This run uses the IHP SG13G2 PDK with a modified .lib file. The gates' delay, capacitance and power values were changed, so the results differ from those of the original IHP SG13G2. The other PDK files (.lef, .gds, wire RC) are unchanged.

### src/rtl/instr_fetch_unit.sv
// Fetch stage: PC generation, credit-limited imem requests, in-order instruction FIFO toward decode.
// Optional IFU_PERF_CNT_EN adds o_perf_fetched / o_perf_stall counters.
//   state    | meaning
//   ST_BOOT  | first cycle after reset release, no request
//   ST_FETCH | issuing requests while a credit is available
//   ST_FULL  | all credits used, waiting for a pop or dropped response
module instr_fetch_unit #(
  parameter int                    DATA_WIDTH = 32,
  parameter logic [DATA_WIDTH-1:0] RESET_PC   = 32'h0000_0000,
  parameter int                    FIFO_DEPTH = 2
) (
  input  logic                  i_clk,
  input  logic                  i_reset,
  input  logic                  i_redirect_valid,
  input  logic [DATA_WIDTH-1:0] i_redirect_pc,
  output logic                  o_imem_req,
  output logic [DATA_WIDTH-1:0] o_imem_addr,
  input  logic                  i_imem_gnt,
  input  logic                  i_imem_rvalid,
  input  logic [DATA_WIDTH-1:0] i_imem_rdata,
  output logic                  o_if_valid,
  output logic [DATA_WIDTH-1:0] o_if_instr,
  output logic [DATA_WIDTH-1:0] o_if_pc,
  input  logic                  i_id_ready
`ifdef IFU_PERF_CNT_EN
  ,
  output logic [31:0]           o_perf_fetched,
  output logic [31:0]           o_perf_stall
`endif
);

  localparam int PTR_W = $clog2(FIFO_DEPTH);
  localparam int CNT_W = PTR_W + 1;
  localparam logic [CNT_W-1:0] DEPTH_C = CNT_W'(FIFO_DEPTH);

  localparam logic [1:0] ST_BOOT  = 2'd0;
  localparam logic [1:0] ST_FETCH = 2'd1;
  localparam logic [1:0] ST_FULL  = 2'd2;

  if (DATA_WIDTH != 32) begin : g_bad_width
    $error("instr_fetch_unit supports DATA_WIDTH=32 only");
  end
  if (FIFO_DEPTH < 2 || (FIFO_DEPTH & (FIFO_DEPTH - 1)) != 0) begin : g_bad_depth
    $error("instr_fetch_unit FIFO_DEPTH must be a power of two >= 2");
  end

  logic [1:0]            state, state_nxt;
  logic [DATA_WIDTH-1:0] pc, pc_nxt;
  logic [CNT_W-1:0]      outstanding, outstanding_nxt;
  logic [CNT_W-1:0]      discard, discard_nxt;
  logic [CNT_W-1:0]      fifo_count, fifo_count_nxt;
  logic [CNT_W-1:0]      credits_used;
  logic [PTR_W-1:0]      wr_ptr, rd_ptr;
  logic [DATA_WIDTH-1:0] fifo_instr [FIFO_DEPTH];
  logic [DATA_WIDTH-1:0] fifo_pc    [FIFO_DEPTH];
  logic [DATA_WIDTH-1:0] rsp_pc;
  logic                  credit_ok, grant, rsp, push, pop;

  assign o_if_valid  = (fifo_count != '0);
  assign o_if_instr  = fifo_instr[rd_ptr];
  assign o_if_pc     = fifo_pc[rd_ptr];
  assign pop         = o_if_valid && i_id_ready;

  // A pop this cycle frees its slot before any new grant's data can return.
  assign credits_used = fifo_count + outstanding - CNT_W'(pop);
  assign credit_ok    = credits_used < DEPTH_C;

  assign o_imem_req  = (state == ST_FETCH) && credit_ok;
  assign o_imem_addr = pc;
  assign grant       = o_imem_req && i_imem_gnt;

  assign rsp  = i_imem_rvalid && (outstanding != '0);
  assign push = rsp && (discard == '0) && !i_redirect_valid;

  // With nothing to discard, the live requests are contiguous and end just below pc.
  assign rsp_pc = pc - (DATA_WIDTH'(outstanding) << 2);

  always_comb begin
    outstanding_nxt = outstanding;
    if (grant && !rsp) begin
      outstanding_nxt = outstanding + CNT_W'(1);
    end else if (!grant && rsp) begin
      outstanding_nxt = outstanding - CNT_W'(1);
    end
  end

  always_comb begin
    discard_nxt = discard;
    if (i_redirect_valid) begin
      discard_nxt = outstanding_nxt;
    end else if (rsp && discard != '0) begin
      discard_nxt = discard - CNT_W'(1);
    end
  end

  always_comb begin
    fifo_count_nxt = fifo_count;
    if (i_redirect_valid) begin
      fifo_count_nxt = '0;
    end else if (push && !pop) begin
      fifo_count_nxt = fifo_count + CNT_W'(1);
    end else if (pop && !push) begin
      fifo_count_nxt = fifo_count - CNT_W'(1);
    end
  end

  always_comb begin
    pc_nxt = pc;
    if (i_redirect_valid) begin
      pc_nxt = i_redirect_pc & ~DATA_WIDTH'(3);
    end else if (grant) begin
      pc_nxt = pc + DATA_WIDTH'(4);
    end
  end

  always_comb begin
    state_nxt = state;
    case (state)
      ST_BOOT:  state_nxt = ST_FETCH;
      ST_FETCH: state_nxt = credit_ok ? ST_FETCH : ST_FULL;
      ST_FULL:  state_nxt = ((fifo_count_nxt + outstanding_nxt) < DEPTH_C) ? ST_FETCH : ST_FULL;
      default:  state_nxt = ST_BOOT;
    endcase
    if (i_redirect_valid) begin
      state_nxt = ST_FETCH;
    end
  end

  always_ff @(posedge i_clk or posedge i_reset) begin
    if (i_reset) begin
      state       <= ST_BOOT;
      pc          <= RESET_PC;
      outstanding <= '0;
      discard     <= '0;
      fifo_count  <= '0;
    end else begin
      state       <= state_nxt;
      pc          <= pc_nxt;
      outstanding <= outstanding_nxt;
      discard     <= discard_nxt;
      fifo_count  <= fifo_count_nxt;
    end
  end

  always_ff @(posedge i_clk or posedge i_reset) begin
    if (i_reset) begin
      wr_ptr <= '0;
      rd_ptr <= '0;
      for (int i = 0; i < FIFO_DEPTH; i++) begin
        fifo_instr[i] <= '0;
        fifo_pc[i]    <= '0;
      end
    end else if (i_redirect_valid) begin
      wr_ptr <= '0;
      rd_ptr <= '0;
    end else begin
      if (push) begin
        fifo_instr[wr_ptr] <= i_imem_rdata;
        fifo_pc[wr_ptr]    <= rsp_pc;
        wr_ptr             <= wr_ptr + PTR_W'(1);
      end
      if (pop) begin
        rd_ptr <= rd_ptr + PTR_W'(1);
      end
    end
  end

  a_fifo_no_overflow: assert property (@(posedge i_clk) disable iff (i_reset)
    !(push && !pop && fifo_count == DEPTH_C));

`ifdef IFU_PERF_CNT_EN
  always_ff @(posedge i_clk or posedge i_reset) begin
    if (i_reset) begin
      o_perf_fetched <= '0;
      o_perf_stall   <= '0;
    end else begin
      if (pop) begin
        o_perf_fetched <= o_perf_fetched + 32'd1;
      end
      if (!o_if_valid && state != ST_BOOT) begin
        o_perf_stall <= o_perf_stall + 32'd1;
      end
    end
  end
`endif

endmodule
### config.mk
export PLATFORM = ihp-sg13g2
export DESIGN_NAME = instr_fetch_unit
export DESIGN_NICKNAME = d
export VERILOG_FILES = /design/src/rtl/instr_fetch_unit.sv
export SDC_FILE = /design/constraint.sdc
export NUM_CORES = 1
export LEC_CHECK = 0
export BUFFER_PORTS_ARGS = -buffer_cell sg13g2_buf_2
export CORE_ASPECT_RATIO = 0.8
export CORE_UTILIZATION = 25
export DETAILED_ROUTE_END_ITERATION = 6
export LIB_FILES = /design/modified/sg13g2_stdcell_typ_1p20V_25C.lib
export SYNTH_ARGS = -nofsm -noshare
export SYNTH_HDL_FRONTEND = slang
export SYNTH_SLANG_ARGS = --single-unit
### constraint.sdc
create_clock -name i_clk -period 2.85 [get_ports i_clk]
set_input_delay 0.285 -clock i_clk [delete_from_list [all_inputs] [get_ports i_clk]]
set_output_delay 0.285 -clock i_clk [all_outputs]
set_load 0.05 [all_outputs]
### ihp-sg13g2_excerpts/config.mk
# Some lines of ihp-sg13g2/config.mk
# A value set with ?= is a default, which the design's own settings replace.
export DONT_USE_CELLS += \
sg13g2_lgcp_1 \
sg13g2_sighold \
sg13g2_slgcp_1 \
sg13g2_dfrbp_2
export IO_PLACER_V ?= Metal2
export IO_PLACER_H ?= Metal3
export MIN_ROUTING_LAYER    ?= Metal2
export MAX_ROUTING_LAYER    ?= Metal5
### ihp-sg13g2_excerpts/tech.lef
# Some lines of ihp-sg13g2/lef/sg13g2_tech.lef
LAYER Metal1
  TYPE ROUTING ;
  DIRECTION HORIZONTAL ;
  PITCH 0.42 ;
  WIDTH 0.16 ;
END Metal1
LAYER Metal2
  TYPE ROUTING ;
  DIRECTION VERTICAL ;
  PITCH 0.48 ;
  WIDTH 0.20 ;
END Metal2
LAYER Metal3
  TYPE ROUTING ;
  DIRECTION HORIZONTAL ;
  PITCH 0.42 ;
  WIDTH 0.20 ;
END Metal3
LAYER Metal4
  TYPE ROUTING ;
  DIRECTION VERTICAL ;
  PITCH 0.48 ;
  WIDTH 0.20 ;
END Metal4
LAYER Metal5
  TYPE ROUTING ;
  DIRECTION HORIZONTAL ;
  PITCH 0.42 ;
  WIDTH 0.20 ;
END Metal5
# Some lines of ihp-sg13g2/lef/sg13g2_stdcell.lef
SITE CoreSite
  CLASS CORE ;
  SIZE 0.48 BY 3.78 ;
END CoreSite
### ihp-sg13g2_excerpts/setRC.tcl
# Some lines of ihp-sg13g2/setRC.tcl
# Resistance in kohm and capacitance in pF, per um of wire. Final timing uses extracted values instead.
set_layer_rc -layer Metal2 -resistance 2.53519E-03 -capacitance 1.69121E-04
set_layer_rc -layer Metal3 -resistance 1.54329E-03 -capacitance 1.82832E-04
set_layer_rc -layer Metal4 -resistance 6.31424E-04 -capacitance 1.66454E-04
set_layer_rc -layer Metal5 -resistance 6.84051E-04 -capacitance 8.57431E-05
set_wire_rc -signal -resistance 2.07259E-03 -capacitance 1.73072E-04
set_wire_rc -clock -resistance 2.48603E-03 -capacitance 1.44812E-04
### ihp-sg13g2_excerpts/modified/cells.lib
/* modified .lib: these are not the original PDK's values */
/* Excerpt of the modified library that the flow read. It holds, for a selection of cell families,
   the type with the most instances after synthesis of run 1. Some cells of the worst setup path
   after synthesis of run 1 are included. Some of that path's arcs have their delay table, with only
   the index points near the path's slews and loads. Where several tables fit an arc's edges, the
   slowest sets its delay; tables that set no delay on this path are left out. The other tables are
   samples, cut to their first index points. Other cells, attributes and tables are omitted. */
/* /design/modified/sg13g2_stdcell_typ_1p20V_25C.lib (modified) */
library (sg13g2_stdcell_typ_1p20V_25C) {
  delay_model : table_lookup;
  capacitive_load_unit (1,pf);
  leakage_power_unit : "1pW";
  time_unit : "1ns";
  voltage_unit : "1V";
  input_threshold_pct_fall : 50;
  input_threshold_pct_rise : 50;
  nom_voltage : 1.2;
  output_threshold_pct_fall : 50;
  output_threshold_pct_rise : 50;
  slew_lower_threshold_pct_fall : 20;
  slew_lower_threshold_pct_rise : 20;
  slew_upper_threshold_pct_fall : 80;
  slew_upper_threshold_pct_rise : 80;
  power_lut_template (POWER_7x7ds1) {
    variable_1 : input_transition_time;
    variable_2 : total_output_net_capacitance;
  }
  lu_table_template (TIMING_DELAY_7x7ds1) {
    variable_1 : input_net_transition;
    variable_2 : total_output_net_capacitance;
  }
  power_lut_template (passive_POWER_7x1ds1) {
    variable_1 : input_transition_time;
  }
  cell (sg13g2_a21oi_1) {
    area : 9.072;
    cell_leakage_power : 115.622;
    pin (Y) {
      direction : "output";
      function : "!((A1*A2)+B1)";
      timing () {
        related_pin : "A1";
        timing_sense : negative_unate;
        timing_type : combinational;
        cell_rise (TIMING_DELAY_7x7ds1) {
          index_1 ("0.0186, 0.0966");
          index_2 ("0.001, 0.0234, 0.039");
          values ( \
            "0.0375282, 0.142962, 0.214989", \
            "0.0581182, 0.16893, 0.241295" \
          );
        }
      }
      internal_power () {
        related_pin : "B1";
        rise_power (POWER_7x7ds1) {
          index_1 ("0.0186, 0.0966, 0.174");
          index_2 ("0.001, 0.0234");
          values ( \
            "0.00209454, 0.00251245", \
            "0.00203902, 0.00228001", \
            "0.00218285, 0.00220851" \
          );
        }
      }
    }
    pin (A1) {
      direction : "input";
      capacitance : 0.00226044;
    }
    pin (A2) {
      direction : "input";
      capacitance : 0.00228712;
    }
    pin (B1) {
      direction : "input";
      capacitance : 0.00215872;
    }
  }
  cell (sg13g2_and2_1) {
    area : 9.072;
    cell_leakage_power : 140.362;
    pin (X) {
      direction : "output";
      function : "(A*B)";
    }
    pin (A) {
      direction : "input";
      capacitance : 0.00177979;
    }
    pin (B) {
      direction : "input";
      capacitance : 0.00177528;
    }
  }
  cell (sg13g2_and3_1) {
    area : 12.7008;
    pin (X) {
      direction : "output";
      function : "(A*B*C)";
      timing () {
        related_pin : "B";
        timing_sense : positive_unate;
        timing_type : combinational;
        cell_rise (TIMING_DELAY_7x7ds1) {
          index_1 ("0.0186, 0.0966, 0.174");
          index_2 ("0.001, 0.0234");
          values ( \
            "0.0654092, 0.115218", \
            "0.0856555, 0.13594", \
            "0.100687, 0.15207" \
          );
        }
      }
      timing () {
        related_pin : "C";
        timing_sense : positive_unate;
        timing_type : combinational;
        cell_rise (TIMING_DELAY_7x7ds1) {
          index_1 ("0.0186, 0.0966, 0.174");
          index_2 ("0.001, 0.0234");
          values ( \
            "0.0679576, 0.117694", \
            "0.08712, 0.137287", \
            "0.100834, 0.151964" \
          );
        }
      }
    }
    pin (A) {
      direction : "input";
      capacitance : 0.001775;
    }
    pin (B) {
      direction : "input";
      capacitance : 0.00176009;
    }
    pin (C) {
      direction : "input";
      capacitance : 0.00176574;
    }
  }
  cell (sg13g2_buf_1) {
    area : 7.2576;
    cell_leakage_power : 150.031;
    pin (X) {
      direction : "output";
      function : "A";
    }
    pin (A) {
      direction : "input";
      capacitance : 0.00151647;
    }
  }
  cell (sg13g2_buf_8) {
    area : 23.5872;
    pin (X) {
      direction : "output";
      function : "A";
      timing () {
        related_pin : "A";
        timing_sense : positive_unate;
        timing_type : combinational;
        cell_rise (TIMING_DELAY_7x7ds1) {
          index_1 ("0.0186, 0.0966");
          index_2 ("0.001, 0.1872");
          values ( \
            "0.0446963, 0.102969", \
            "0.0749428, 0.134156" \
          );
        }
      }
    }
    pin (A) {
      direction : "input";
      capacitance : 0.00573907;
    }
  }
  cell (sg13g2_dfrbpq_1) {
    area : 48.9888;
    cell_leakage_power : 602.409;
    pin (Q) {
      direction : "output";
      function : "IQ";
      timing () {
        related_pin : "CLK";
        timing_sense : non_unate;
        timing_type : rising_edge;
        cell_rise (TIMING_DELAY_7x7ds1) {
          index_1 ("0.0186, 0.0966");
          index_2 ("0.039, 0.0648");
          values ( \
            "0.243682, 0.309803", \
            "0.278883, 0.344674" \
          );
        }
      }
    }
    pin (CLK) {
      direction : "input";
      capacitance : 0.00240962;
      internal_power () {
        rise_power (passive_POWER_7x1ds1) {
          index_1 ("0.0186, 0.0966");
          values ( \
            "0.0113782, 0.0109803" \
          );
        }
      }
    }
    pin (D) {
      direction : "input";
      capacitance : 0.00123507;
    }
    pin (RESET_B) {
      direction : "input";
      capacitance : 0.00442539;
    }
    ff (IQ,IQN) {
      clear : "RESET_B'";
      clocked_on : "CLK";
      next_state : "D";
    }
  }
  cell (sg13g2_inv_1) {
    area : 5.4432;
    cell_leakage_power : 71.8236;
    pin (Y) {
      direction : "output";
      function : "!(A)";
      timing () {
        related_pin : "A";
        timing_sense : negative_unate;
        timing_type : combinational;
        cell_rise (TIMING_DELAY_7x7ds1) {
          index_1 ("0.0186, 0.0966");
          index_2 ("0.001, 0.0234");
          values ( \
            "0.0180969, 0.0747093", \
            "0.0350534, 0.112094" \
          );
        }
      }
    }
    pin (A) {
      direction : "input";
      capacitance : 0.00243733;
    }
  }
  cell (sg13g2_mux2_1) {
    area : 18.144;
    cell_leakage_power : 342.411;
    pin (X) {
      direction : "output";
      function : "(!S*A0)+(S*A1)";
      timing () {
        related_pin : "A0";
        timing_sense : positive_unate;
        timing_type : combinational;
        cell_rise (TIMING_DELAY_7x7ds1) {
          index_1 ("0.0186, 0.0966");
          index_2 ("0.001, 0.0234");
          values ( \
            "0.0443246, 0.0839456", \
            "0.0642493, 0.104057" \
          );
        }
      }
      internal_power () {
        related_pin : "S";
        rise_power (POWER_7x7ds1) {
          index_1 ("0.0186, 0.0966, 0.174");
          index_2 ("0.001, 0.0234");
          values ( \
            "0.00599067, 0.00624186", \
            "0.00593038, 0.00616884", \
            "0.00590979, 0.00610152" \
          );
        }
      }
    }
    pin (A0) {
      direction : "input";
      capacitance : 0.00186297;
    }
    pin (A1) {
      direction : "input";
      capacitance : 0.00193269;
    }
    pin (S) {
      direction : "input";
      capacitance : 0.00338371;
    }
  }
  cell (sg13g2_nand2_1) {
    area : 7.2576;
    cell_leakage_power : 61.7467;
    pin (Y) {
      direction : "output";
      function : "!(A*B)";
    }
    pin (A) {
      direction : "input";
      capacitance : 0.00242418;
    }
    pin (B) {
      direction : "input";
      capacitance : 0.00250162;
    }
  }
  cell (sg13g2_nand4_1) {
    area : 10.8864;
    pin (Y) {
      direction : "output";
      function : "!(A*B*C*D)";
      timing () {
        related_pin : "C";
        timing_sense : negative_unate;
        timing_type : combinational;
        cell_fall (TIMING_DELAY_7x7ds1) {
          index_1 ("0.0186, 0.0966");
          index_2 ("0.001, 0.0234");
          values ( \
            "0.0562247, 0.182551", \
            "0.0744364, 0.203842" \
          );
        }
      }
    }
    pin (A) {
      direction : "input";
      capacitance : 0.00241167;
    }
    pin (B) {
      direction : "input";
      capacitance : 0.00252869;
    }
    pin (C) {
      direction : "input";
      capacitance : 0.00254442;
    }
    pin (D) {
      direction : "input";
      capacitance : 0.00251945;
    }
  }
  cell (sg13g2_nor2_1) {
    area : 7.2576;
    cell_leakage_power : 67.168;
    pin (Y) {
      direction : "output";
      function : "!(A+B)";
      timing () {
        related_pin : "A";
        timing_sense : negative_unate;
        timing_type : combinational;
        cell_rise (TIMING_DELAY_7x7ds1) {
          index_1 ("0.0186, 0.0966, 0.174");
          index_2 ("0.001, 0.0234");
          values ( \
            "0.020974, 0.0864585", \
            "0.0328053, 0.10202", \
            "0.039234, 0.115598" \
          );
        }
      }
    }
    pin (A) {
      direction : "input";
      capacitance : 0.00249336;
    }
    pin (B) {
      direction : "input";
      capacitance : 0.00239363;
    }
  }
  cell (sg13g2_o21ai_1) {
    area : 9.072;
    cell_leakage_power : 125.374;
    pin (Y) {
      direction : "output";
      function : "!((A1+A2)*B1)";
      timing () {
        related_pin : "A2";
        timing_sense : negative_unate;
        timing_type : combinational;
        cell_rise (TIMING_DELAY_7x7ds1) {
          index_1 ("0.0186, 0.0966");
          index_2 ("0.001, 0.0234");
          values ( \
            "0.0315813, 0.116837", \
            "0.0474646, 0.136076" \
          );
        }
      }
    }
    pin (A1) {
      direction : "input";
      capacitance : 0.00310183;
    }
    pin (A2) {
      direction : "input";
      capacitance : 0.00307335;
    }
    pin (B1) {
      direction : "input";
      capacitance : 0.00295286;
    }
  }
  cell (sg13g2_or2_1) {
    area : 9.072;
    cell_leakage_power : 164.3;
    pin (X) {
      direction : "output";
      function : "(A+B)";
      timing () {
        related_pin : "A";
        timing_sense : positive_unate;
        timing_type : combinational;
        cell_rise (TIMING_DELAY_7x7ds1) {
          index_1 ("0.0186, 0.0966");
          index_2 ("0.001, 0.0234, 0.039");
          values ( \
            "0.0293107, 0.0636173, 0.0862025", \
            "0.0486358, 0.0832146, 0.105827" \
          );
        }
      }
    }
    pin (A) {
      direction : "input";
      capacitance : 0.00165406;
    }
    pin (B) {
      direction : "input";
      capacitance : 0.00153907;
    }
  }
  cell (sg13g2_tielo) {
    area : 7.2576;
    cell_leakage_power : 51.4847;
    pin (L_LO) {
      direction : "output";
      function : "0";
    }
  }
  cell (sg13g2_xnor2_1) {
    area : 14.5152;
    cell_leakage_power : 198.662;
    pin (Y) {
      direction : "output";
      function : "!(A^B)";
    }
    pin (A) {
      direction : "input";
      capacitance : 0.00460987;
    }
    pin (B) {
      direction : "input";
      capacitance : 0.00417241;
    }
  }
  cell (sg13g2_xor2_1) {
    area : 14.5152;
    pin (X) {
      direction : "output";
      function : "(A^B)";
      timing () {
        related_pin : "B";
        timing_sense : positive_unate;
        timing_type : combinational;
        when : "!A";
        cell_fall (TIMING_DELAY_7x7ds1) {
          index_1 ("0.0186, 0.0966, 0.174");
          index_2 ("0.001, 0.0234");
          values ( \
            "0.0550559, 0.0964757", \
            "0.076281, 0.118683", \
            "0.0907344, 0.134203" \
          );
        }
      }
    }
    pin (A) {
      direction : "input";
      capacitance : 0.00471112;
    }
    pin (B) {
      direction : "input";
      capacitance : 0.0042112;
    }
  }
}
Results with the modified .lib:
=== Yosys cells after proc, flatten, opt, wreduce, memory -nomap -nowiden ===
Cells that the tools add are included.

* Reductions and logical operators: 27
* Bitwise gates (word level): 3
* $add $sub $neg: 12
* Magnitude comparators: 5
* Mux-type cells: 27
* Equality and inequality tests: 2

{| class="wikitable"
|+ Operators by type and width
! kind !! number
|-
| two-way mux 32 bit || 9
|-
| bitwise mux 64 bit || 2
|-
| adder 32 x 3 -> 32 bit (second input constant) || 1
|-
| demux 32 bit (select 1 bit) || 1
|-
| subtractor 32 x 4 -> 32 bit || 1
|-
| two-way mux 2 bit || 10
|-
| nonzero test 2 bit || 7
|-
| logical AND 1 bit || 12
|-
| case mux 2 bit (3 select lines) || 1
|-
| subtractor 2 x 1 -> 2 bit (second input constant) || 3
|-
| logical NOT 1 bit || 5
|-
| adder 2 x 1 -> 2 bit (second input constant) || 2
|-
| adder 2 bit || 2
|-
| >= comparator 2 bit (second input constant) || 2
|-
| logical NOT 2 bit || 2
|-
| less-than comparator 2 bit (second input constant) || 2
|-
| two-way mux 1 bit || 4
|-
| inverter 1 -> 2 bit || 2
|-
| adder 1 bit (second input constant) || 2
|-
| equality test 2 x 1 -> 1 bit (second input constant) || 1
|-
| equality test 2 bit (second input constant) || 1
|-
| less-than comparator 2 x 1 -> 1 bit (second input constant) || 1
|-
| AND reduction 2 bit || 1
|-
| subtractor 2 x 1 -> 2 bit || 1
|-
| inverter 1 bit || 1
|}

* Word-level logic and storage cells: 87
* Flip-flop bits (word level): 170

=== Longest topological paths before layout ===
Gate-level depths: netlist of run 1.

* Word-level depth: 15
* Gate-level depth with buffers: 12

=== Worst setup path before layout of run 1 ===
No wires, ideal clock.

* Kind: register -> register
* Start point: register pc[4], in the netlist o_imem_addr[4]
* End point: register pc[25], in the netlist o_imem_addr[25]
* Clock period less this slack: 1202 ps
* Setup slack: 1648 ps
* Library setup time: 109 ps
* Data arrival time: 1093 ps
* Cell stages (with the launch flop): 12
* Required time: 2741 ps
* Path through: dfrbpq_1 -> buf_16 -> and4_1 -> and3_1 -> buf_8 -> and3_1 -> buf_8 -> and4_1 -> buf_8 -> nand4_1 -> xor2_1 -> o21ai_1

* Longest elaborated chain between the ends: 3

{| class="wikitable"
|+ RTL lines
! element !! RTL line !! RTL
|-
| from (decl) || 48 || <nowiki>logic [DATA_WIDTH-1:0] pc, pc_nxt;</nowiki>
|-
| from (signal assigned) || 138 || <nowiki>pc <= pc_nxt;</nowiki>
|-
| adder 32 x 3 -> 32 bit || 112 || <nowiki>pc_nxt = pc + DATA_WIDTH'(4);</nowiki>
|-
| two-way mux 32 bit || 111 || <nowiki>end else if (grant) begin</nowiki>
|-
| two-way mux 32 bit || 109 || <nowiki>if (i_redirect_valid) begin</nowiki>
|}

Every way passes these cells. The select of a mux whose other input is x is not followed.
A chain may end at the register's enable or synchronous reset.

=== Worst setup path after layout of run 1 ===
* Start point: register rd_ptr
* End point: output o_if_instr[15]

* Longest elaborated chain between the ends: 4

{| class="wikitable"
|+ RTL lines
! element !! RTL line !! RTL
|-
| from (decl) || 53 || <nowiki>logic [PTR_W-1:0] wr_ptr, rd_ptr;</nowiki>
|-
| from (signal assigned) || 163 || <nowiki>rd_ptr <= rd_ptr + PTR_W'(1);</nowiki>
|-
| inverter 1 -> 2 bit (implied by the code) || 60 || <nowiki>assign o_if_instr = fifo_instr[rd_ptr];</nowiki>
|-
| two-way mux 32 bit (implied by the code) (3 in a row) || 60 ||
|-
| to (decl) || 22 || <nowiki>output logic [DATA_WIDTH-1:0] o_if_instr,</nowiki>
|}

Every way passes these cells. The select of a mux whose other input is x is not followed.

=== Use of the excerpt's cells after synthesis of run 1 ===
{| class="wikitable"
|+ Cells by type
! library cell !! number !! area (µm²)
|-
| dfrbpq_1 || 164 || 8034.2
|-
| mux2_1 || 130 || 2358.7
|-
| nor2_1 || 75 || 544.3
|-
| a21oi_1 || 64 || 580.6
|-
| nand2_1 || 52 || 377.4
|-
| buf_1 || 48 || 348.4
|-
| o21ai_1 || 40 || 362.9
|-
| xnor2_1 || 37 || 537.1
|-
| xor2_1 || 28 || 406.4
|-
| buf_8 || 14 || 330.2
|-
| inv_1 || 13 || 70.8
|-
| and2_1 || 11 || 99.8
|-
| and3_1 || 8 || 101.6
|-
| nand4_1 || 7 || 76.2
|-
| or2_1 || 4 || 36.3
|-
| tielo || 1 || 7.3
|-
| other types (20) || 108 || 1186.6
|-
| total || 804 || 15458.7
|}

=== Worst setup path after synthesis of run 1, arc by arc ===
No wires, ideal clock.

* Kind: register -> register
* Launch clock arrival: 0.0000 ns

{| class="wikitable"
|+ Arcs
! library cell !! arc !! transitions !! input transition (ns) !! output load (pF) !! arc delay (ns)
|-
| dfrbpq_1 || CLK -> Q || rise -> rise || 0.0000 || 0.0616 || 0.2933
|-
| buf_16 || A -> X || rise -> rise || 0.2358 || 0.0171 || 0.1084
|-
| and4_1 || C -> X || rise -> rise || 0.0232 || 0.0070 || 0.1054
|-
| and3_1 || C -> X || rise -> rise || 0.0357 || 0.0058 || 0.0829
|-
| buf_8 || A -> X || rise -> rise || 0.0286 || 0.0219 || 0.0551
|-
| and3_1 || B -> X || rise -> rise || 0.0199 || 0.0058 || 0.0765
|-
| buf_8 || A -> X || rise -> rise || 0.0285 || 0.0095 || 0.0512
|-
| and4_1 || A -> X || rise -> rise || 0.0151 || 0.0058 || 0.0860
|-
| buf_8 || A -> X || rise -> rise || 0.0327 || 0.0157 || 0.0548
|-
| nand4_1 || C -> Y || rise -> fall || 0.0177 || 0.0041 || 0.0737
|-
| xor2_1 || B -> X || fall -> fall || 0.0609 || 0.0029 || 0.0701
|-
| o21ai_1 || A2 -> Y || fall -> rise || 0.0311 || 0.0012 || 0.0350
|}

* Data arrival time: 1.0925 ns
* Required time: 2.7408 ns
* Setup slack: 1.6483 ns

Results with the modified .lib:
==> metrics.md, run 1 <==
| Metric | Value |
|---|---|
| Unrepaired setup endpoints after global routing | `false` |
| Xor and xnor fraction of the mapped netlist area | `around 6.1%` |
| Seq pwr share | `49.5%` |
| Cell Area, Synth | `approximately 15000 µm²` |
| Drt initial violations | `226` |
| Synth warnings | `1` |
| Final HPWL DP | `around 26 mm` |
| Crit path max-delay cell type | `dfrbpq_1` |
| Grt ovf | `0` |
| CP startpoint | `rd_ptr` |
| Design area | `approximately 19000 µm²` |
| Hold Buf Count CTS | `0` |
| CP startpoint kind | `register` |
| Vias/cell | `slightly above 6` |
| Combinational share of power | `about a quarter` |
| Die area | `between 80000 and 90000 µm²` |
| Fin crit share | `50.6%` |
| Buffers on Ports | `161` |
| CP arrival | `1.16 ns` |
| Critical path's largest stage delay | `0.22 ns` |
| Top cells by count, synth | `dfrbpq_1, mux2_1, nor2_1` |
| Placed inst area | `roughly 17000 µm²` |
| CP required | `between 2 and 3 ns` |
| Vias in the first global route | `roughly 6800` |
| Setup TNS | `0 ns` |
| Post-synthesis mux area share | `15.4%` |
| DRT Pass-1 Iters | `6` |
| Synth unique cells | `36` |
| Int Power | `between 6000 and 7000 µW` |
| Fin nets | `1079` |
| Relative max-transition margin | `88.8%` |
| Worst setup path class | `reg -> out` |
| Synth area leaders | `dfrbpq_1, mux2_1, a21oi_1, nor2_1, xnor2_1` |
| Dominant combinational cell family by area after synthesis | `multiplexers` |
| Violated checks | `fanout limit` |
| MaxCap Viol Count | `0` |
| Htree depth | `5` |
| Final Critical Period | `around 1.4 ns` |
| Max clock buf depth | `3` |
| Hold Path Origin | `i_redirect_pc[3]` |
| Total wire length | `between 30 and 40 mm` |
| Worst hold path class | `in -> reg` |
| DRC | `0` |
| Clk slew on worst S/H paths | `around 0.02 ns` |
| Num CTS Buffers | `49` |
| ANT nets after route | `0` |
| Synth Flop Type | `dfrbpq_1` |
| Starting Density | `25.4%` |
| Antenna diodes | `0` |
| Worst VDD drop | `about 7.0 mV` |
| Final hold viol count | `0` |
| Total number of vias | `6152` |
| Global Route Usage Sum | `under 10%` |
| P&R area growth vs syn | `21.7%` |
| Global-route wire length before repair | `between 40 and 50 mm` |
| Postcts setup bufs | `0` |
| Clock skew | `between 0.003 and 0.004 ns` |
| Max Fclk | `just under 700 MHz` |
| Max-slew violation count | `0` |
| Clk sinks | `between 150 and 200` |
| Avg WL per Cell | `32.3 µm` |
| Chip height | `about 260 µm` |
| Cell row count | `just under 60` |
| Filler cells | `3948` |
| RR Startpoint | `outstanding[0]` |
| Sw power | `2640 µW` |
| Syn Area/Cell | `19.2 µm²` |
| CTS resizes | `0` |
| Outcome | `finished, violations left` |
| Core Box Area | `between 60000 and 70000 µm²` |
| GP Congestion | `~0.52` |
| Routed length on Metal2 | `approximately 17 mm` |
| Sw Ratio | `~28%` |
| Share of layout cells above drive strength 1 | `a little over a fifth` |
| Synth Register Bits | `between 150 and 200` |
| CTS tree | `done` |
| Max-fanout violation count | `1` |
| Wire length on Metal4 | `229 µm` |
| Count leader, synth | `dfrbpq_1` |
| Antenna violations before repair | `0` |
| Largest net degree at the start of global routing | `17` |
| Post-synthesis compound-gate area fraction | `slightly below 7%` |
| Root Driver | `buf_16` |
| Area leader, netlist | `dfrbpq_1` |
| Sequential fraction of the synthesis area | `between 50% and 60%` |
| Syn Inst Count | `between 800 and 900` |
| Top-level port count | `168` |
| Sequence of cells on the critical path | `buf_1, buf_1, buf_1, mux2_1, buf_2` |
| Worst Max-Slew Pin Slew | `roughly 0.28 ns` |
| Worst Setup End Kind | `primary output` |
| Wire length on Metal3 | `roughly 16 mm` |
| PD cells | `501 nW/µm²` |
| Simple-gate portion of the synthesized area | `12.8%` |
| Clock network power share | `25.0%` |
| Synth top area share | `approximately 52%` |
| Crit Path Max Fanout | `8` |
| Clock latency on the worst-skew pair | `0.20 ns` |
| TAP cells | `0` |
| CP dominant cell by count | `buf_1` |
| Die span in x | `between 300 and 400 µm` |
| Final setup violating endpoints | `0` |
| Leak Pwr | `about 2.5 µW` |
## layer usage
metal	track usage (%)	vias up	share of wire [%]
Metal5	0	-	0
Metal4	0	0	0.70
Metal2	12.1	2847	51
Metal3	9.44	53	48
Metal1	-	3252	-
## sequential cells by signal (all words and copies together) (netlist names)
signal	cells
wr_ptr	1
fifo_count	2
state	2
fifo_pc	60
o_imem_addr	30
rd_ptr	1
outstanding	2
discard	2
fifo_instr	64
## power groups by stage
stage	clock [µW]	combinational, µW	sequential [µW]
detailed placement	0	2430	4670
CTS	2380	2450	4660
floorplan	0	1800	4640
global route	2500	2620	4730
finish	2350	2400	4660
global placement	0	2410	4650
## final cells by class
cell class	count	area, µm²	share of cell area (%)
Tie cell	4	29.0	0.154
Inverter	14	78.0	0.415
Timing Repair Buffer	241	2040	10.9
Multi-Input combinational cell	535	6340	33.7
Sequential cell	164	8030	42.7
Clock buffer	53	2280	12.1
## cell usage in the layout (no fill, tap or decap), types with 3 or more instances in the layout
master,Yosys,final
dfrbpq_1,164,164
buf_2,22,161
mux2_1,130,130
buf_1,48,80
nor2_1,75,75
a21oi_1,64,64
nand2_1,52,52
buf_16,1,49
o21ai_1,40,40
xnor2_1,37,37
xor2_1,28,28
nand3_1,20,20
nor2b_1,13,13
inv_1,13,13
and2_1,11,11
nor3_1,11,11
and3_1,8,8
and4_1,8,8
nand4_1,7,7
nand2b_1,5,5
a21o_1,4,4
or2_1,4,4
tielo,1,4
buf_4,5,4
nor4_1,3,3
a221oi_1,3,3
## cells by family after synthesis
kind of cell	count (synthesis)
simple gates	227
flops	164
mux	131
compound gates	112
buf+inv	104
xor+xnor	65
other cells	1
## worst paths after layout
kind | end | slack (ns) | cells past startpoint
worst max register to register | fifo_instr[28] | 1.51 | 8
max in group asynchronous | fifo_pc[58] | 1.75 | 6
worst min-delay path | o_imem_addr[3] | 0.21 | 3
min in group asynchronous | fifo_pc[36] | 0.39 | 2
worst min register to register | fifo_pc[35] | 0.23 | 2
worst max-delay path | o_if_instr[15] | 1.41 | 5
## metrics by stage
step                      hold WS [ns]  util (%)  power [µW]  worst slack, ns  std cells
after floorplan                  0.211         -        6440            0.256        807
final                            0.207      30.9        9410             1.41       1011
after detailed placement         0.225      27.2        7110             1.42        958
after CTS                        0.178      30.9        9500             1.34       1011
after global routing             0.180      30.9        9850             1.27       1011
after global placement           0.219      27.2        7060             1.42        958
## worst max-delay path, delay by kind of cell (launching register included)
kind / cells / cell delay, ns
buffers and inverters: 4 / 0.63
flip-flops: 1 / 0.22
multiplexers: 1 / 0.11
Note: power is estimated with default switching activity, not from simulation.
==> run 2, diff against run 1 <==
clock period = 1.2 ns   (was 2.85 ns; I/O delays follow)
Results with the modified .lib:
==> metrics.md, run 2 (same netlist as run 1, synthesis figures left out) <==
| Metric | Value |
|---|---|
| Final setup violating endpoints | `0 (unchanged)` |
| Setup TNS | `0 ns (unchanged)` |
| GP Congestion | `0.528 (was 0.524)` |
| Buffers on Ports | `161 (unchanged)` |
| Root Driver | `buf_16 (unchanged)` |
| Max Fclk | `925 MHz` |
| Total wire length | `34.4 mm (was 32.7 mm)` |
| Cell row count | `58 (unchanged)` |
| Clk slew on worst S/H paths | `0.02 ns (about the same)` |
| Worst Max-Slew Pin Slew | `0.187 ns (was 0.280 ns)` |
| Largest net degree at the start of global routing | `17 (unchanged)` |
| CP startpoint kind | `register (unchanged)` |
| P&R area growth vs syn | `25.0% (was 21.7%)` |
| Worst VDD drop | `16.4 mV (was 7.05 mV)` |
| Crit Path Max Fanout | `8 (unchanged)` |
| Max-fanout violation count | `1 (unchanged)` |
| Commonest non-fill, non-tap cells in the layout | `buf_2, dfrbpq_1, mux2_1 (was dfrbpq_1, buf_2, mux2_1)` |
| Commonest non-fill, non-tap cell in the layout | `buf_2 (was dfrbpq_1)` |
| CP startpoint | `outstanding[1] (was rd_ptr)` |
| Final HPWL DP | `27.4 mm (was 26.1 mm)` |
| CTS tree | `done (unchanged)` |
| Final hold viol count | `0 (unchanged)` |
| Critical path's largest stage delay | `0.21 ns (was 0.22 ns)` |
| Routed length on Metal2 | `17.4 mm (was 16.7 mm)` |
| Die area | `80600 µm² (unchanged)` |
| Largest Register | `fifo_instr (unchanged)` |
| Wire length on Metal4 | `346 µm (was 229 µm)` |
| Final Power | `22500 µW (was 9410 µW)` |
| Leak Pwr | `2.53 µW (was 2.55 µW)` |
| Avg WL per Cell | `32.5 µm (was 32.3 µm)` |
| MaxCap Viol Count | `0 (unchanged)` |
| Fin util | `31.8% (was 30.9%)` |
| Max reg flops | `64 (unchanged)` |
| Max clock buf depth | `3 (unchanged)` |
| Vias in the first global route | `6917 (was 6807)` |
| Fin nets | `1126 (was 1079)` |
| Drt initial violations | `195 (was 226)` |
| Setup slack at placement | `0.0782 ns (was 1.42 ns)` |
| Fin crit share | `between 90% and 100%` |
| DRC | `0 (unchanged)` |
| Unrepaired setup endpoints after global routing | `false (unchanged)` |
| Hold Path Origin | `i_redirect_pc[6] (was i_redirect_pc[3])` |
| Postcts setup bufs | `0 (unchanged)` |
| CP required | `1.30 ns (was 2.57 ns)` |
| Antenna violations before repair | `0 (unchanged)` |
| DRT Pass-1 Iters | `4 (was 6)` |
| Clock latency on the worst-skew pair | `0.21 ns (was 0.20 ns)` |
| Sequence of cells on the critical path | `o21ai_1, nor3_2, nor2b_1, and2_1, buf_2, buf_1, mux2_1 (was buf_1, buf_1, buf_1, mux2_1, buf_2)` |
| Relative max-transition margin | `92.5% (was 88.8%)` |
| Worst setup path class | `reg -> reg (was reg -> out)` |
| Share of layout cells above drive strength 1 | `22.1% (was 21.8%)` |
| Total number of vias | `6373 (was 6152)` |
| Global-route wire length before repair | `50.6 mm (was 48.8 mm)` |
| Starting Density | `25.4% (unchanged)` |
| Antenna diodes | `0 (unchanged)` |
| Worst Setup End Kind | `register (was primary output)` |
| Worst hold path class | `in -> reg (unchanged)` |
| Crit path max-delay cell type | `dfrbpq_1 (unchanged)` |
| Clock skew | `0.0164 ns (was 0.00391 ns)` |
| Htree depth | `5 (unchanged)` |
| ANT nets after route | `0 (unchanged)` |
| Num CTS Buffers | `49 (unchanged)` |
| Max-slew violation count | `0 (unchanged)` |
| Core Box Area | `60800 µm² (unchanged)` |
| Outcome | `finished, violations left (unchanged)` |
| Grt ovf | `0 (unchanged)` |
| Clk sinks | `164 (unchanged)` |
| RR Startpoint | `outstanding[1] (was outstanding[0])` |
| Global Route Usage Sum | `5.58% (was 5.32%)` |
| Die span in x | `313 µm (unchanged)` |
| CP arrival | `1.18 ns (was 1.16 ns)` |
| TAP cells | `0 (unchanged)` |
| PD cells | `1170 nW/µm² (was 501 nW/µm²)` |
| Highest routed layer | `Metal4 (unchanged)` |
| Final Critical Period | `roughly 1.1 ns` |
| Top-level port count | `168 (unchanged)` |
| Final setup margin | `0.119 ns (was 1.41 ns)` |
| Vias/cell | `6.02 (was 6.09)` |
| Violated checks | `fanout limit (unchanged)` |
| Chip height | `257 µm (unchanged)` |
| Wire length on Metal3 | `16.7 mm (was 15.7 mm)` |
[run 2: cell count changes in the layout (fill, tap and decap cells not counted)]
cell / previous run / this run
inv_4: 0 / 1
inv_1: 13 / 12
dlygate4sd3_1: 0 / 16
buf_2: 161 / 172
dfrbpq_1: 164 / 162
buf_1: 80 / 100
dfrbpq_2: 0 / 2
[run 2: layout make-up]
cell class / count / area (µm²)
Multi-Input combinational cell: 535 / 6340
Sequential cell: 164 / 8040
Timing Repair Buffer: 288 / 2550
Tie cell: 4 / 29.0
Inverter: 14 / 83.5
Fill cell: 3933 / 41500
Clock buffer: 53 / 2280
[run 2: per-layer routing]
layer,vias up,track usage [%]
Metal1,3359,-
Metal2,2967,12.7
Metal3,47,9.90
Metal4,0,0
Metal5,-,0
[run 2: report_power, final]
| part | switching (µW) | internal [µW] |
|---|---|---|
| registers | 612 | 10400 |
| logic | 3980 | 1830 |
| clock network | 1790 | 3860 |
[run 2: worst paths after layout]
kind                                  end  slack, ns  depth (start not counted)
min                        o_imem_addr[6]       0.04                          3
min reg2reg                   fifo_pc[56]       0.23                          2
max                        fifo_instr[17]       0.12                          7
min in group asynchronous   fifo_instr[6]       0.21                          3
max reg2reg                fifo_instr[17]       0.12                          7
max in group asynchronous     fifo_pc[27]       0.65                          5
[run 2: critical path, delay by kind of cell, from the launching register on]
kind / cells / cell delay, ns
muxes: 1 / 0.11
AOI/OAI and AO/OA: 1 / 0.08
buffers and inverters: 2 / 0.29
and+or+nand+nor: 3 / 0.29
DFF: 1 / 0.21
[run 2: repair_timing]
item | 4_1_cts | 5_1_grt
endpoints found under the hold margin | 0 | 30
resized for setup | 0 | 3
hold buffers | 0 | 16
setup endpoints to repair | 0 | 9
[run 2: per-stage QoR]
| step | cell area (µm²) | hold WS [ns] | cells |
|---|---|---|---|
| global placement | 16800 | 0.222 | 989 |
| finish | 19300 | 0.0385 | 1058 |
| detailed placement | 16800 | 0.225 | 989 |
| global route | 19300 | 0.00159 | 1058 |
| floorplan | 15500 | 0.188 | 807 |
| CTS | 19100 | 0.0140 | 1042 |
==> run 3, diff against run 2 <==
HOLD_SLACK_MARGIN = 0.05   (was default)
Results with the modified .lib:
==> metrics.md, run 3 (same netlist as run 1, synthesis figures left out) <==
| Metric | Value |
|---|---|
| Outcome | `finished, violations left (unchanged)` |
| Violated checks | `fanout limit (unchanged)` |
| Final setup violating endpoints | `0 (unchanged)` |
| CP arrival | `1.17 ns (was 1.18 ns)` |
| Filler cells | `3854 (was 3933)` |
| Int Power | `16200 µW (was 16100 µW)` |
| Htree depth | `5 (unchanged)` |
| Antenna diodes | `0 (unchanged)` |
| Max reg flops | `64 (unchanged)` |
| Largest net degree at the start of global routing | `17 (unchanged)` |
| Unrepaired setup endpoints after global routing | `false (unchanged)` |
| Top-level port count | `168 (unchanged)` |
| Design area | `20100 µm² (was 19300 µm²)` |
| MaxCap Viol Count | `0 (unchanged)` |
| Die span in x | `313 µm (unchanged)` |
| Largest Register | `fifo_instr (unchanged)` |
| Final Power | `22600 µW (was 22500 µW)` |
| Commonest non-fill, non-tap cell in the layout | `buf_2 (unchanged)` |
| Seq pwr share | `48.9% (was 49.1%)` |
| Max-slew violation count | `0 (unchanged)` |
| Final Critical Period | `1.08 ns (about the same)` |
| P&R area growth vs syn | `29.9% (was 25.0%)` |
| Vias in the first global route | `7118 (was 6917)` |
| CP required | `1.29 ns (was 1.30 ns)` |
| ANT nets after route | `0 (unchanged)` |
| Vias/cell | `5.94 (was 6.02)` |
| Cell row count | `58 (unchanged)` |
| Crit Path Max Fanout | `7 (was 8)` |
| Clock skew | `0.00705 ns (was 0.0164 ns)` |
| Commonest non-fill, non-tap cells in the layout | `buf_2, dfrbpq_1, mux2_1 (unchanged)` |
| Placed inst area | `16800 µm² (unchanged)` |
| Sw Ratio | `28.4% (was 28.3%)` |
| TAP cells | `0 (unchanged)` |
| CP startpoint kind | `register (unchanged)` |
| Clock network power share | `25.0% (was 25.1%)` |
| Max-fanout violation count | `1 (unchanged)` |
| CTS tree | `done (unchanged)` |
| Global Route Usage Sum | `5.74% (was 5.58%)` |
| Total number of vias | `6562 (was 6373)` |
| Worst hold path class | `in -> reg (unchanged)` |
| Worst VDD drop | `12.4 mV (was 16.4 mV)` |
| Total wire length | `35.3 mm (was 34.4 mm)` |
| Fin crit share | `90.0% (was 90.1%)` |
| Combinational share of power | `26.1% (was 25.8%)` |
| Antenna violations before repair | `0 (unchanged)` |
| Clk sinks | `164 (unchanged)` |
| Final HPWL DP | `27.4 mm (unchanged)` |
| Final hold viol count | `0 (unchanged)` |
| Global-route wire length before repair | `52.2 mm (was 50.6 mm)` |
| Relative max-transition margin | `92.5% (about the same)` |
| Worst Setup End Kind | `register (unchanged)` |
| Setup TNS | `0 ns (unchanged)` |
| Worst setup path class | `reg -> reg (unchanged)` |
| Hold_ws | `0.0746 ns (was 0.0385 ns)` |
| Postcts setup bufs | `0 (unchanged)` |
| Chip height | `257 µm (unchanged)` |
| Drt initial violations | `189 (was 195)` |
| Worst Max-Slew Pin Slew | `0.188 ns (was 0.187 ns)` |
| Grt ovf | `0 (unchanged)` |
| Max clock buf depth | `3 (unchanged)` |
| Share of layout cells above drive strength 1 | `21.3% (was 22.1%)` |
| Sw power | `6410 µW (was 6380 µW)` |
| Clock latency on the worst-skew pair | `0.20 ns (was 0.21 ns)` |
| Avg WL per Cell | `32.0 µm (was 32.5 µm)` |
| Max Fclk | `926 MHz (was 925 MHz)` |
| Clk slew on worst S/H paths | `0.02 ns (about the same)` |
| Fin nets | `1172 (was 1126)` |
| Starting Density | `25.4% (unchanged)` |
| Buffers on Ports | `161 (unchanged)` |
| PD cells | `1130 nW/µm² (was 1170 nW/µm²)` |
| GP Congestion | `0.528 (unchanged)` |
| Root Driver | `buf_16 (unchanged)` |
| Die area | `80600 µm² (unchanged)` |
| Num CTS Buffers | `49 (unchanged)` |
| DRC | `0 (unchanged)` |
| Leak Pwr | `2.52 µW (was 2.53 µW)` |
| Core Box Area | `60800 µm² (unchanged)` |
| DRT Pass-1 Iters | `4 (unchanged)` |
-- run 3: changes by cell type in the layout (fill, tap and decap cells not counted), sizes merged --
cell / change
dlygate4sd3: +46
-- run 3: routing by layer --
metal / routed length (µm) / track usage, %
Metal5: 0 / 0
Metal3: 16800 / 9.99
Metal4: 246 / 0
Metal2: 18300 / 13.2
-- run 3: power by group through the flow --
stage	clock network, µW	registers [µW]	logic, µW
6_report	5640	11100	5900
4_1_cts	5710	11100	5990
3_3_place_gp	0	11000	5800
2_1_floorplan	0	11000	4280
3_5_place_dp	0	11100	5860
5_1_grt	5950	11200	6450
-- run 3: through the flow --
step,std cells,utilization (%),setup WS [ns]
2_1_floorplan,807,-,0.0130
3_3_place_gp,989,27.6,0.111
3_5_place_dp,989,27.6,0.0782
4_1_cts,1104,33.0,0.0720
5_1_grt,1104,33.0,0.00437
6_report,1104,33.0,0.120
-- run 3: worst paths after layout --
kind,start,depth (start not counted),end,slack [ns]
setup / recovery,fifo_count[0],9,o_imem_addr[13],0.12
hold / removal,i_redirect_pc[30],2,o_imem_addr[30],0.07
setup reg to reg,fifo_count[0],9,o_imem_addr[13],0.12
hold reg to reg,fifo_pc[56],2,fifo_pc[56],0.23
max in group asynchronous,i_reset,5,fifo_pc[27],0.65
min in group asynchronous,i_reset,3,fifo_instr[38],0.22
-- run 3: what timing repair did --
item                                   in CTS  in global routing
hold buffers                               62                  0
endpoints found under the hold margin      94                  0
resized for setup                           0                  4
setup endpoints to repair                   0                 15
-- run 3: worst max-delay path, cell delays in order, from the launching register on --
cell	delay, ns
dfrbpq_1	0.21
nor2b_2	0.09
mux2_2	0.08
a21o_1	0.11
and3_1	0.09
buf_2	0.09
buf_2	0.08
nand4_1	0.09
xor2_1	0.08
o21ai_1	0.04
-- run 3: layout make-up --
class                           count  area, µm²  share of cell area (%)
Timing Repair Buffer              334       3300                    16.4
Clock buffer                       53       2280                    11.4
Multi-Input combinational cell    535       6340                    31.6
Inverter                           14       83.5                   0.416
Tie cell                            4       29.0                   0.145
Sequential cell                   164       8040                    40.0
